<file path="src/rtl/alu_exec_ctrl.sv">
// Sequencer between instruction decode and the 16-bit ALU: issues ALU passes, latches flags, hands result to writeback.
// Optional feature macro MULTI_PASS_SHIFT_EN: splits SLL/SRL/SRA into passes of at most MAX_STEP bits.
module alu_exec_ctrl #(
  parameter int unsigned WIDTH    = 16,
  parameter int unsigned MAX_STEP = 7,
  parameter int unsigned SHAMT_W  = 4
) (
  input  logic             clk,
  input  logic             rst_n,
  input  logic             req_valid,
  output logic             req_ready,
  input  logic [3:0]       req_op,
  input  logic [WIDTH-1:0] req_a,
  input  logic [WIDTH-1:0] req_b,
  input  logic             flush,
  output logic [3:0]       alu_opcode,
  output logic [WIDTH-1:0] alu_in1,
  output logic [WIDTH-1:0] alu_in2,
  input  logic [WIDTH-1:0] alu_result,
  input  logic             alu_s,
  input  logic             alu_z,
  input  logic             alu_c,
  input  logic             alu_v,
  output logic             wb_valid,
  input  logic             wb_ready,
  output logic [WIDTH-1:0] wb_data,
  output logic             wb_en,
  output logic             wb_illegal,
  output logic [3:0]       flags_szcv,
  output logic             busy
);

`ifdef MULTI_PASS_SHIFT_EN
  localparam bit SPLIT_EN = 1'b1;
`else
  localparam bit SPLIT_EN = 1'b0;
`endif

  localparam logic [3:0] OP_CMP  = 4'd5;
  localparam logic [3:0] OP_SLL  = 4'd8;
  localparam logic [3:0] OP_SRL  = 4'd10;
  localparam logic [3:0] OP_SRA  = 4'd11;
  localparam logic [3:0] OP_IDLE = 4'd15;

  typedef enum logic [1:0] {IDLE, EXEC, DONE} state_t;

  state_t             state_q, state_d;
  logic [3:0]         op_q, op_d;
  logic [WIDTH-1:0]   acc_q, acc_d;
  logic [WIDTH-1:0]   b_q, b_d;
  logic [SHAMT_W-1:0] rem_q, rem_d;
  // High once the ALU inputs for the current pass are sitting on the output registers.
  logic               issued_q, issued_d;

  logic [3:0]         alu_opcode_d;
  logic [WIDTH-1:0]   alu_in1_d, alu_in2_d, wb_data_d;
  logic               wb_valid_d, wb_en_d, wb_illegal_d;
  logic [3:0]         flags_d;

  logic               split_c, illegal_c;
  logic [SHAMT_W-1:0] step_c, rem_left_c;

  function automatic logic [SHAMT_W-1:0] step_of(input logic [SHAMT_W-1:0] r);
    return (r > SHAMT_W'(MAX_STEP)) ? SHAMT_W'(MAX_STEP) : r;
  endfunction

  assign split_c    = SPLIT_EN && ((op_q == OP_SLL) || (op_q == OP_SRL) || (op_q == OP_SRA));
  assign illegal_c  = (op_q == 4'd7) || (op_q >= 4'd13);
  assign step_c     = step_of(rem_q);
  assign rem_left_c = split_c ? (rem_q - step_c) : '0;

  // Next-state and next-output logic.
  always_comb begin
    state_d      = state_q;
    op_d         = op_q;
    acc_d        = acc_q;
    b_d          = b_q;
    rem_d        = rem_q;
    issued_d     = issued_q;
    alu_opcode_d = alu_opcode;
    alu_in1_d    = alu_in1;
    alu_in2_d    = alu_in2;
    wb_valid_d   = wb_valid;
    wb_data_d    = wb_data;
    wb_en_d      = wb_en;
    wb_illegal_d = wb_illegal;
    flags_d      = flags_szcv;

    case (state_q)
      IDLE: begin
        alu_opcode_d = OP_IDLE;
        alu_in1_d    = '0;
        alu_in2_d    = '0;
        if (req_valid && req_ready) begin
          op_d     = req_op;
          acc_d    = req_a;
          b_d      = req_b;
          rem_d    = req_b[SHAMT_W-1:0];
          issued_d = 1'b0;
          state_d  = EXEC;
        end
      end
      EXEC: begin
        if (flush) begin
          state_d      = IDLE;
          wb_valid_d   = 1'b0;
          alu_opcode_d = OP_IDLE;
          alu_in1_d    = '0;
          alu_in2_d    = '0;
        end else if (!issued_q) begin
          alu_opcode_d = op_q;
          alu_in1_d    = acc_q;
          alu_in2_d    = split_c ? WIDTH'(step_c) : b_q;
          issued_d     = 1'b1;
        end else begin
          acc_d = alu_result;
          rem_d = rem_left_c;
          if (rem_left_c != '0) begin
            // Chain the next shift pass straight from this pass's result.
            alu_in1_d = alu_result;
            alu_in2_d = WIDTH'(step_of(rem_left_c));
          end else begin
            state_d      = DONE;
            alu_opcode_d = OP_IDLE;
            alu_in1_d    = '0;
            alu_in2_d    = '0;
            wb_valid_d   = 1'b1;
            wb_data_d    = illegal_c ? '0 : alu_result;
            wb_en_d      = !illegal_c && (op_q != OP_CMP);
            wb_illegal_d = illegal_c;
            if (!illegal_c) flags_d = {alu_s, alu_z, alu_c, alu_v};
          end
        end
      end
      DONE: begin
        if (flush || wb_ready) begin
          state_d      = IDLE;
          wb_valid_d   = 1'b0;
          wb_en_d      = 1'b0;
          wb_illegal_d = 1'b0;
        end
      end
      default: state_d = IDLE;
    endcase
  end

  // State and output registers.
  always_ff @(posedge clk or negedge rst_n) begin
    if (!rst_n) begin
      state_q    <= IDLE;
      op_q       <= '0;
      acc_q      <= '0;
      b_q        <= '0;
      rem_q      <= '0;
      issued_q   <= 1'b0;
      req_ready  <= 1'b1;
      busy       <= 1'b0;
      alu_opcode <= OP_IDLE;
      alu_in1    <= '0;
      alu_in2    <= '0;
      wb_valid   <= 1'b0;
      wb_data    <= '0;
      wb_en      <= 1'b0;
      wb_illegal <= 1'b0;
      flags_szcv <= '0;
    end else begin
      state_q    <= state_d;
      op_q       <= op_d;
      acc_q      <= acc_d;
      b_q        <= b_d;
      rem_q      <= rem_d;
      issued_q   <= issued_d;
      req_ready  <= (state_d == IDLE);
      busy       <= (state_d != IDLE);
      alu_opcode <= alu_opcode_d;
      alu_in1    <= alu_in1_d;
      alu_in2    <= alu_in2_d;
      wb_valid   <= wb_valid_d;
      wb_data    <= wb_data_d;
      wb_en      <= wb_en_d;
      wb_illegal <= wb_illegal_d;
      flags_szcv <= flags_d;
    end
  end

endmodule

</file>
<file path="config.mk">
export PLATFORM = asap7
export DESIGN_NAME = alu_exec_ctrl
export DESIGN_NICKNAME = d
export VERILOG_FILES = /design/src/rtl/alu_exec_ctrl.sv
export SDC_FILE = /design/constraint.sdc
export NUM_CORES = 1
export LEC_CHECK = 0
export BUFFER_PORTS_ARGS = -buffer_cell BUFx2_ASAP7_75t_R
export CAP_MARGIN = 25
export CORE_ASPECT_RATIO = 1.4
export CORE_MARGIN = 1
export CORE_UTILIZATION = 53
export CORNER = WC
export DETAILED_ROUTE_END_ITERATION = 7
export HOLD_SLACK_MARGIN = 10.0
export PLACE_DENSITY_LB_ADDON = 0.3
export SYNTH_ARGS = -nofsm -noshare
export SYNTH_HDL_FRONTEND = slang
export SYNTH_SLANG_ARGS = --single-unit
</file>
<file path="constraint.sdc">
# times in ps, capacitances in fF
create_clock -name clk -period 480 [get_ports clk]
set_clock_uncertainty 20 [all_clocks]
set_input_delay 48 -clock clk [delete_from_list [all_inputs] [get_ports clk]]
set_output_delay 48 -clock clk [all_outputs]
set_load 1 [all_outputs]
</file>
# [Yosys cells after proc, flatten, opt, wreduce, memory -nomap -nowiden]
# Cells that the tools add are included.
[word_totals] word_cells=76 input_bits=61 romBits=0 out_inout_bits=61 n_memories=0 ff_bits=100 ram_bits=0 latch_bits=0
[classes] magnitude_cmp=1 add_sub_neg=0 shifts=0 eq_ne=9 div=0 muxes=32 reduce_logical=17 n_mul=0 bitwise=2
[ops] operator="16-bit two-way mux" n=8
[ops] operator="16-bit one-hot mux with 2 select lines" n=3
[ops] operator="4-bit AND reduction" n=3
[ops] operator="1-bit two-way mux" n=9
[ops] operator="3-bit AND reduction" n=3
[ops] operator="2-bit two-way mux" n=4
[ops] operator="4-bit two-way mux" n=2
[ops] operator="2-bit inequality test, second input constant" n=4
[ops] operator="1-bit one-hot mux with 2 select lines" n=4
[ops] operator="4-bit one-hot mux with 2 select lines" n=1
[ops] operator="2-bit one-hot mux with 3 select lines" n=1
[ops] operator="2-bit nonzero test" n=3
[ops] operator="4-bit by 3-bit == test with 1-bit output, second input constant" n=1
[ops] operator="4-bit >= comparator, second input constant" n=1
[ops] operator="2-bit zero test" n=2
[ops] operator="4-bit by 3-bit inequality test with 1-bit output, second input constant" n=1
[ops] operator="3-bit inequality test, second input constant" n=1
[ops] operator="2-bit by 1-bit == test with 1-bit output, second input constant" n=1
[ops] operator="2-bit == test, second input constant" n=1
[ops] operator="1-bit logical AND" n=2
[ops] operator="1-bit logical OR" n=2
[ops] operator="1-bit inverter" n=2
[ops] operator="2-bit AND reduction" n=1
[ops] operator="1-bit zero test" n=1

# [Depth between registers and ports, before layout]
# Gate-level depths: netlist of run 1.
[depth] ltp_word=7 ltp_mapped=6 depth_no_buf=4

# [Worst setup path after synthesis of run 1]
# OpenSTA, ideal clock, no wires.
[synth_path] kind="register to register" start="reg state_q[0]" end="reg alu_in2[13]" required_time_ps=420.3 setup_ps=39.7 period_less_slack_ps=387.6 path_stages_with_launch=6 slack_ps=92.4 n_path_buf=3 arrival_time_ps=327.8 cell_sequence="DFFASRHQNx1 BUFx3 OR4x2 BUFx3 BUFx3 OAI22x1"
[synth_via] elab_chain_cells=2 word_cells_on_any_way=4 cone_classes="eq/ne: 1; mux: 1; reduce/logical: 2"
[synth_lines] item="from (decl)" line_no="47" source="state_t state_q, state_d;"
[synth_lines] item="from (signal assigned)" line_no="167" source="state_q <= state_d;"
[synth_lines] item="2-bit by 1-bit == test with 1-bit output or 2-bit zero test (tied branches)" line_no="89" source="case (state_q)"
[synth_lines] item="16-bit one-hot mux with 2 select lines or 2-bit nonzero test (tied branches)"
[synth_lines] item="to (signal assigned)" line_no="177" source="alu_in2 <= alu_in2_d;"
[synth_lines] item="to (decl)" line_no="18" source="output logic [WIDTH-1:0] alu_in2,"
# Parallel ways exist; a longest one is shown, timed or not.
# A chain may end at the register's enable or synchronous reset.

# [Worst setup path in the final report of run 1]
[layout_path] start="reg state_q[0]" end="reg acc_q[0]"
[layout_via] elab_chain_cells=3 word_cells_on_any_way=8 cone_classes="eq/ne: 4; mux: 1; reduce/logical: 3"
[layout_lines] item="2-bit by 1-bit == test with 1-bit output or 2-bit zero test (tied branches)" line_no="89"
[layout_lines] item="2-bit inequality test (no source line) or 2-bit nonzero test (tied branches)"
[layout_lines] item="4-bit AND reduction (no source line)"
[layout_lines] item="to (signal assigned)" line_no="152" source="acc_q <= '0;"
[layout_lines] item="to (signal assigned)" line_no="169" source="acc_q <= acc_d;"
[layout_lines] item="to (decl)" line_no="49" source="logic [WIDTH-1:0] acc_q, acc_d;"
# Parallel ways exist; a longest one is shown, timed or not.

==> results of run 1 <==
==> Yosys cell counts, drive strengths merged <==
library cell | number | area share
AND2 | 1 | 0.0022
AND3 | 23 | 0.031
AND4 | 1 | 0.0015
AO21 | 44 | 0.058
AO22 | 1 | 0.0020
AO32 | 1 | 0.0018
AOI21 | 16 | 0.028
AOI22 | 4 | 0.0089
BUF | 28 | 0.039
DFFASRHQN | 100 | 0.58
INV | 68 | 0.045
MAJ | 1 | 0.0020
NAND2 | 3 | 0.0040
NAND3 | 1 | 0.0024
NOR2 | 25 | 0.034
OA21 | 19 | 0.029
OA211 | 1 | 0.0018
OA31 | 1 | 0.0033
OAI21 | 17 | 0.030
OAI22 | 32 | 0.071
OR2 | 1 | 0.0013
OR3 | 19 | 0.025
OR4 | 1 | 0.0018
TIEHI | 1 | 0.00066
==> power by group <==
part	switching (W)	total [W]	internal, W
clock	0.0000615	0.000116	0.0000541
combinational	0.000173	0.000348	0.000175
sequential	0.0000512	0.000325	0.000274
==> final timing paths <==
kind	start	endpoint	slack, ps	cells after the start
max	state_q[0]	acc_q[0]	21	5
min	req_b[14]	b_q[14]	14	4
max reg2reg	state_q[0]	acc_q[0]	21	5
min reg2reg	acc_q[12]	alu_in1[12]	57	1
max in group asynchronous	rst_n	state_q[0]	344	5
min in group asynchronous	rst_n	b_q[15]	38	5
==> per-stage QoR <==
step	hold WS, ps	instances	worst slack (ps)
after floorplan	-14.8	508	92.4
after global placement	60.7	708	35.6
after detailed placement	62.3	708	23.4
after CTS	-21.4	870	15.7
after global routing	10.2	882	4.24
final	13.6	882	20.6
==> worst min-delay path, delay by kind of cell <==
kind | cells | cell delay [ps]
compound gates | 1 | 31
buf+inv | 3 | 76
==> per-layer routing <==
metal  global-route usage  vias to the layer above
M6                      0                        0
M3                  0.238                      385
M5                 0.0316                        0
M1                      -                     2002
M2                  0.226                     2855
M4                 0.0315                       62
M7                      0                        -
==> flip-flops by register name (all words and copies together) (netlist names), 4 cells and up <==
| signal | flops |
|---|---|
| wb_data | 16 |
| acc_q | 16 |
| flags_szcv | 4 |
| alu_opcode | 4 |
| alu_in1 | 16 |
| b_q | 16 |
| alu_in2 | 16 |
| op_q | 4 |
==> kinds of logic (layout without fill, tap and decap cells) <==
group                      Yosys count  in the layout  synth area share
buffers and inverters               96            374            0.0839
adders and majority gates            1              1           0.00199
DFF                                100            100             0.575
other                                1            100          0.000664
and+or+nand+nor                     75             75             0.103
AOI/OAI and AO/OA                  136            136             0.235
==> layout make-up <==
type,count,area [um^2]
Clock inverter,2,0.160
Tap cell,96,2.80
Inverter,68,2.99
Sequential cell,100,37.9
Fill cell,536,27.7
Clock buffer,14,1.75
Tie cell,100,4.37
Timing Repair Buffer,290,21.7
Multi-Input combinational cell,212,22.4
==> timing repair <==
action	in CTS	in global routing
endpoints found under the setup margin	0	13
setup buffers	0	3
hold endpoints to repair	113	11
hold buffers	146	9
==> flow_summary.toml, run 1 <==
[run_status]
outcome = "finished, final reports clean"

[detailed_routing]
antenna_violating_nets_post_route = 0
vias = 5304
m4WireLength_um = 157
m3_length_um = 805
top_layer = "M5"
routed_wirelength_mm = 1.51
routed_via_count_divided_by_cell_count = 6.01
drt-wirelength-per-cell_um = 1.71
detail_route.iter0.violations = 121
remaining_drc_errors = 0
firstDrtPassIters = 3
wl_m2_um = 486

[clocking]
inserted_clock_buffers = 9
clk_pin_slew_ps = 42
cts_tree = "done"
clock_latency_ps = 96
clkSinkCount = 100
clock_tree.htree_level_count = 3
clock_tree.root_cell = "BUFx4_ASAP7_75t_R"
worst_case_clock_buffer_depth = 2

[worst_setup_path]
crit_buf_inv = 2
max_stage_delay_ps = 125
cpMaxStageDelayCell = "DFFASRHQNx1_ASAP7_75t_R"
cp_cell_sequence = "INVx1 > OA31x2 > NOR2x2 > BUFx6f > AOI21x1"
cp_max_fo = 17
worst_setup_path_end_kind = "flop"
crit_required_ps = 525
crit_type = "reg -> reg"
path_delay_family = "flip-flops"
worstPathArrival_ps = 504
start_kind = "flop"

[global_routing]
global_route_wire_length_before_repair_mm = 2.46
globalRouteOverflowTotal = 0
maximum_number_of_pins_on_one_net_before_global_route_repair = 47
grt_util_all_layers = 0.108
number_of_global_route_vias_before_repair = 5120

[sta]
slew_violations = 0
fmax_ghz = 2.18
final-setup-viol-count = 0
layout_worst_path_cycle_share = 0.957
headroom_to_the_max_slew_limit = 0.334
finalCriticalPeriod_ps = 459
worst-slew-pin-transition_ps = 213
final.setup.tns_ps = 0
rsz_0062_raised_after_global_routing = "false"
hold_violations = 0

[die]
num_io_pins = 122
start_util = 0.541
coreArea_um2 = 122
die_height_um = 15.2
floorplan.die_area_um2 = 174
fp-row-count = 48
die-width_um = 11.4

[yosys]
average_cell_area_after_synthesis_um2 = 0.161
register_bit_count_reported_by_yosys = 100
netlist_instances = 409
yosysUniqueCellTypes = 29
synth-warning-count = 1
synth.yosys.seq_area_share = 0.575
syn-cell-area_um2 = 65.9

[finish]
insertedDiodeCount = 0
final_common_cell = "BUFx2_ASAP7_75t_R"
finish.instance_area_um2 = 94.0
drive_gt1_frac = 0.424
layout_common_cells = "280 x BUFx2_ASAP7_75t_R, 100 x DFFASRHQNx1_ASAP7_75t_R, 100 x TIEHIx1_ASAP7_75t_R"
layout-area-overhead-vs-synth_pct = 42.8
final_util = 0.772
nNetsFinal = 842

[placed_design]
port-buffer-count = 121
globalplace.congestion = 0.550
placement.cell_area_um2 = 80.4
detailedPlacementHpwl_um = 988

[power]
vdd.ir_drop.worst_uv = 3600
total_power_w = 0.000789
power-per-cell-area_mw_per_mm2 = 8390
static-leakage-power_nw = 912

[hold_path]
timing.hold.worst.class = "in -> reg"

[run]
number_of_max_cap_violations = 0
(Power assumes the default switching activity.)
==> inputs of run 2 (changes only) <==
--- a/config.mk
+++ b/config.mk
@@ -13,7 +13,7 @@
 export CORNER = WC
 export DETAILED_ROUTE_END_ITERATION = 7
 export HOLD_SLACK_MARGIN = 10.0
-export PLACE_DENSITY_LB_ADDON = 0.3
+export PLACE_DENSITY = 0.91
 export SYNTH_ARGS = -nofsm -noshare
 export SYNTH_HDL_FRONTEND = slang
 export SYNTH_SLANG_ARGS = --single-unit
==> run 2 against run 1 <==
Against the previous run:
- total power up 1.5%
- combinational power up 4%
- worst setup slack worse by 13 ps
- sequential share of layout area down 0.14 points
- utilization up 0.26 points
- register-to-register slack worse by 13 ps
==> flow_summary.toml, run 2 (synthesis gave the netlist of run 1 again) <==
[detailed_routing]
m4WireLength_um = 168
antenna_violating_nets_post_route = 0
detail_route.iter0.violations = 169
firstDrtPassIters = 4
routed_wirelength_mm = 1.66
vias = 5546
m3_length_um = 945
drt-wirelength-per-cell_um = 1.88
remaining_drc_errors = 0
wl_m2_um = 469
routed_via_count_divided_by_cell_count = 6.27

[finish]
area.sequential_um2 = 37.9
nNetsFinal = 844
insertedDiodeCount = 0
filler_cell_count = 461
layout-area-overhead-vs-synth_pct = 43.3
multiInputGateArea_um2 = 22.4
final_cells = 884
layout_common_cells = "281 x BUFx2_ASAP7_75t_R, 100 x DFFASRHQNx1_ASAP7_75t_R, 100 x TIEHIx1_ASAP7_75t_R"
final_common_cell = "BUFx2_ASAP7_75t_R"
finish.instance_area_um2 = 94.4
drive_gt1_frac = 0.426

[global_routing]
maximum_number_of_pins_on_one_net_before_global_route_repair = 55
grt_util_all_layers = 0.114
globalRouteOverflowTotal = 0
global_route_wire_length_before_repair_mm = 2.56
number_of_global_route_vias_before_repair = 5289

[die]
start_util = 0.541
num_io_pins = 122
fp-row-count = 48
die-width_um = 11.4
floorplan.die_area_um2 = 174
coreArea_um2 = 122
die_height_um = 15.2

[sta]
slew_violations = 0
headroom_to_the_max_slew_limit = 0.418
layout_setup_ws_ps = 7.55
worst-slew-pin-transition_ps = 186
rsz_0062_raised_after_global_routing = "false"
finalHoldWorstSlack_ps = 13.6
fmax_ghz = 2.12
hold_violations = 0
final.setup.tns_ps = 0
layout_worst_path_cycle_share = 0.984
final-setup-viol-count = 0
finalCriticalPeriod_ps = 472

[clocking]
worst_case_clock_buffer_depth = 2
clkSinkCount = 100
clk_pin_slew_ps = 47
cts_tree = "done"
clock_tree.htree_level_count = 3
clock_tree.root_cell = "BUFx4_ASAP7_75t_R"
inserted_clock_buffers = 9
clock_latency_ps = 99

[placed_design]
placed_cells = 708
detailedPlacementHpwl_mm = 1.01
port-buffer-count = 121
placement.cell_area_um2 = 80.5
pre_cts_ws_ps = 9.36
globalplace.congestion = 0.543

[worst_setup_path]
crit_required_ps = 529
worstPathArrival_ps = 521
crit_type = "reg -> reg"
start_kind = "flop"
worst_setup_path_end_kind = "flop"
cp_max_fo = 19

[power]
vdd.ir_drop.worst_uv = 2840
power-per-cell-area_mw_per_mm2 = 8490
static-leakage-power_nw = 916

[run]
number_of_max_cap_violations = 0

[hold_path]
timing.hold.worst.class = "in -> reg"

[run_status]
outcome = "finished, final reports clean"
-- run 2: layer usage --
| metal | GRT usage | share of wire | vias up |
|---|---|---|---|
| M7 | 0 | 0 | - |
| M6 | 0 | 0 | 0 |
| M5 | 0.0380 | 0.047 | 0 |
| M4 | 0.0356 | 0.10 | 93 |
| M3 | 0.265 | 0.57 | 460 |
| M2 | 0.215 | 0.28 | 2987 |
| M1 | - | - | 2006 |
-- run 2: power breakdown --
| group | switching [W] | leakage, nW | total, W | internal [W] |
|---|---|---|---|---|
| combinational | 0.000181 | 662 | 0.000363 | 0.000182 |
| sequential | 0.0000544 | 224 | 0.000328 | 0.000273 |
| clock | 0.0000690 | 29.1 | 0.000110 | 0.0000408 |
| total | 0.000304 | 916 | 0.000801 | 0.000496 |
-- run 2: repair_timing --
item / CTS / global route
setup buffers: 0 / 2
hold buffers: 146 / 12
endpoints found under the setup margin: 0 / 25
hold endpoints to repair: 120 / 10
-- run 2: critical path, cell delays in order (launching register included) --
cell	delay (ps)
DFFASRHQNx1_ASAP7_75t_R	108
BUFx2_ASAP7_75t_R	76
OR3x1_ASAP7_75t_R	38
OA31x2_ASAP7_75t_R	84
NOR2x2_ASAP7_75t_R	44
BUFx6f_ASAP7_75t_R	47
AOI21x1_ASAP7_75t_R	21
-- run 2: cell type report --
class | count | area share
multi-input cells | 212 | 0.237
well taps | 96 | 0.0297
clock buffers | 11 | 0.0127
clock inverters | 5 | 0.00788
inverters | 68 | 0.0317
tie cells | 100 | 0.0464
flip-flops and latches | 100 | 0.402
repair buffers | 292 | 0.233
-- run 2: path summary, 6_finish.rpt --
kind / startpoint / end / slack (ps) / cells past startpoint
setup / recovery: state_q[0] / acc_q[2] / 8 / 6
setup reg to reg: state_q[0] / acc_q[2] / 8 / 6
max in group asynchronous: rst_n / state_q[1] / 341 / 5
hold reg to reg: b_q[14] / alu_in2[14] / 60 / 1
min in group asynchronous: rst_n / wb_data[12] / 30 / 5
hold / removal: flush / state_q[1] / 14 / 4
-- run 2: stage by stage --
stage               total power, W   util
CTS                       0.000780  0.765
global placement          0.000621  0.661
global route              0.000826  0.775
finish                    0.000801  0.775
detailed placement        0.000629  0.661
floorplan                 0.000564      -
==> inputs of run 3 (changes only) <==
--- a/config.mk
+++ b/config.mk
@@ -9,11 +9,11 @@
 export CAP_MARGIN = 25
 export CORE_ASPECT_RATIO = 1.4
 export CORE_MARGIN = 1
-export CORE_UTILIZATION = 53
+export CORE_UTILIZATION = 49
 export CORNER = WC
 export DETAILED_ROUTE_END_ITERATION = 7
 export HOLD_SLACK_MARGIN = 10.0
-export PLACE_DENSITY = 0.91
+export PLACE_DENSITY = 0.89
 export SYNTH_ARGS = -nofsm -noshare
 export SYNTH_HDL_FRONTEND = slang
 export SYNTH_SLANG_ARGS = --single-unit
==> constraint.sdc (replaced) <==
# times in ps, capacitances in fF
create_clock -name clk -period 420 [get_ports clk]
set_clock_uncertainty 20 [all_clocks]
set_input_delay 42 -clock clk [delete_from_list [all_inputs] [get_ports clk]]
set_output_delay 42 -clock clk [all_outputs]
set_load 1 [all_outputs]
==> run 3 against run 2 <==
Against the previous run:
- sequential power is 14% higher
- non-clock buffer count is 9 higher
- largest cell class unchanged
- first-iteration DRC count is 15% lower
- register-to-register slack better by 2 ps
- global-route usage is 0.59 points lower
- largest power group unchanged
- highest routed layer unchanged
- maximum frequency is 15% higher
==> flow_summary.toml, run 3 (synthesis gave the netlist of run 1 again) <==
[run_status]
outcome = "finished, final reports clean"

[clocking]
clock_tree.root_cell = "BUFx4_ASAP7_75t_R"
clkSinkCount = 100
inserted_clock_buffers = 9
cts_tree = "done"
clock_tree.htree_level_count = 3
clock_latency_ps = 99
clk_pin_slew_ps = 51
worst_case_clock_buffer_depth = 2

[detailed_routing]
m3_length_um = 905
wl_m2_um = 474
top_layer = "M5"
drt-wirelength-per-cell_um = 1.83
detail_route.iter0.violations = 143
routed_via_count_divided_by_cell_count = 6.12
firstDrtPassIters = 4
remaining_drc_errors = 0
routed_wirelength_mm = 1.64
vias = 5492
antenna_violating_nets_post_route = 0
m4WireLength_um = 173

[placed_design]
detailedPlacementHpwl_mm = 1.05
port-buffer-count = 121
globalplace.congestion = 0.540
pre_cts_ws_ps = -32.4
placement.cell_area_um2 = 81.0

[worst_setup_path]
cp_cell_sequence = "INVx2 > AND3x1 > BUFx4f > AND3x1 > AO21x1"
cpMaxStageDelayCell = "DFFASRHQNx1_ASAP7_75t_R"
worstPathArrival_ps = 460
max_stage_delay_ps = 129
reg2reg_setup_slack_ps = 10
cp_max_fo = 24
start_kind = "flop"
critical_path.endpoint = "wb_data[9]"
crit_start = "state_q[0]"
crit_type = "reg -> reg"
worst_setup_path_end_kind = "flop"
r2r_path_end = "wb_data[9]"
cp_common_cell = "AND3x1_ASAP7_75t_R"
timing.reg2reg.worst_path_depth = 5
rr_startpoint = "state_q[0]"
crit_required_ps = 470

[power]
power-per-cell-area_mw_per_mm2 = 9530
p_sw_w = 0.000350
static-leakage-power_nw = 925
switching_share = 0.385
total_power_w = 0.000908
vdd.ir_drop.worst_uv = 3550
clkPwrFrac = 0.138
internal_power_w = 0.000558
power.share.sequential = 0.412
power.share.combinational = 0.450

[global_routing]
grt_util_all_layers = 0.108
maximum_number_of_pins_on_one_net_before_global_route_repair = 47
global_route_wire_length_before_repair_mm = 2.57
number_of_global_route_vias_before_repair = 5335
globalRouteOverflowTotal = 0

[run]
number_of_max_cap_violations = 0

[hold_path]
timing.hold.worst.class = "in -> reg"
hp-start = "alu_result[11]"

[finish]
nNetsFinal = 853
insertedDiodeCount = 0
final_common_cell = "BUFx2_ASAP7_75t_R"
drive_gt1_frac = 0.433
layout-area-overhead-vs-synth_pct = 44.6
layout_common_cells = "288 x BUFx2_ASAP7_75t_R, 100 x DFFASRHQNx1_ASAP7_75t_R, 100 x TIEHIx1_ASAP7_75t_R"
finish.instance_area_um2 = 95.3

[sta]
rsz_0062_raised_after_global_routing = "false"
slew_violations = 0
worst-slew-pin-transition_ps = 202
fmax_ghz = 2.44
finalCriticalPeriod_ps = 410
headroom_to_the_max_slew_limit = 0.368
layout_setup_ws_ps = 9.87
final-setup-viol-count = 0
hold_violations = 0
layout_worst_path_cycle_share = 0.977

[die]
coreArea_um2 = 131
num_io_pins = 122
start_util = 0.502
floorplan.die_area_um2 = 185
die-width_um = 11.8
die_height_um = 15.7
fp-row-count = 50
-- run 3: repair_timing --
action	CTS	global route
cloned	0	0
pin swaps	2	0
endpoints found under the hold margin	119	12
hold buffers	148	12
setup buffers	3	1
endpoints found under the setup margin	32	16
-- run 3: power groups by stage --
stage	Combinational (W)	Clock (W)	Sequential, W
6_report	0.000409	0.000126	0.000374
5_1_grt	0.000426	0.000132	0.000379
4_1_cts	0.000397	0.000126	0.000373
3_5_place_dp	0.000346	0	0.000379
3_3_place_gp	0.000339	0	0.000375
2_1_floorplan	0.000276	0	0.000369
-- run 3: layer usage --
metal / vias to the layer above / GRT usage
M5: 0 / 0.0439
M3: 470 / 0.241
M2: 2902 / 0.215
M4: 96 / 0.0276
M7: - / 0
M1: 2024 / -
M6: 0 / 0
-- run 3: how the worst min path moves through the flow --
| stage | end | cells past startpoint | slack [ps] |
|---|---|---|---|
| after detailed placement | op_q[1] | 2 | 59 |
| after CTS | acc_q[6] | 5 | -0.2 |
| after global routing | acc_q[13] | 5 | 12 |
| after floorplan | alu_opcode[0] | 0 | -21 |
| final | acc_q[11] | 5 | 14 |
| after global placement | b_q[6] | 2 | 58 |
-- run 3: area by class of cell --
cell class / instances / area (um^2)
clock inverter: 7 / 1.22
sequential: 100 / 37.9
inverter: 68 / 3.00
fill: 543 / 35.9
tap: 100 / 2.92
timing repair buffer: 301 / 22.5
multi-input combinational: 212 / 22.4
tie: 100 / 4.37
clock buffer: 9 / 0.919
-- run 3: per-stage QoR --
stage	std cells	hold WS, ps	util	TNS (ps)
floorplan	508	-20.8	-	0
global placement	717	58.5	0.617	-224
detailed placement	717	59.1	0.617	-461
CTS	884	-0.166	0.719	0
global route	897	11.8	0.726	0
finish	897	14.2	0.726	0
-- run 3: worst max-delay path, delay by kind of cell, from the launching register on --
kind            cells  cell delay [ps]
compound gates      1               28
simple gates        2               98
flops               1              129
buf+inv             2              100
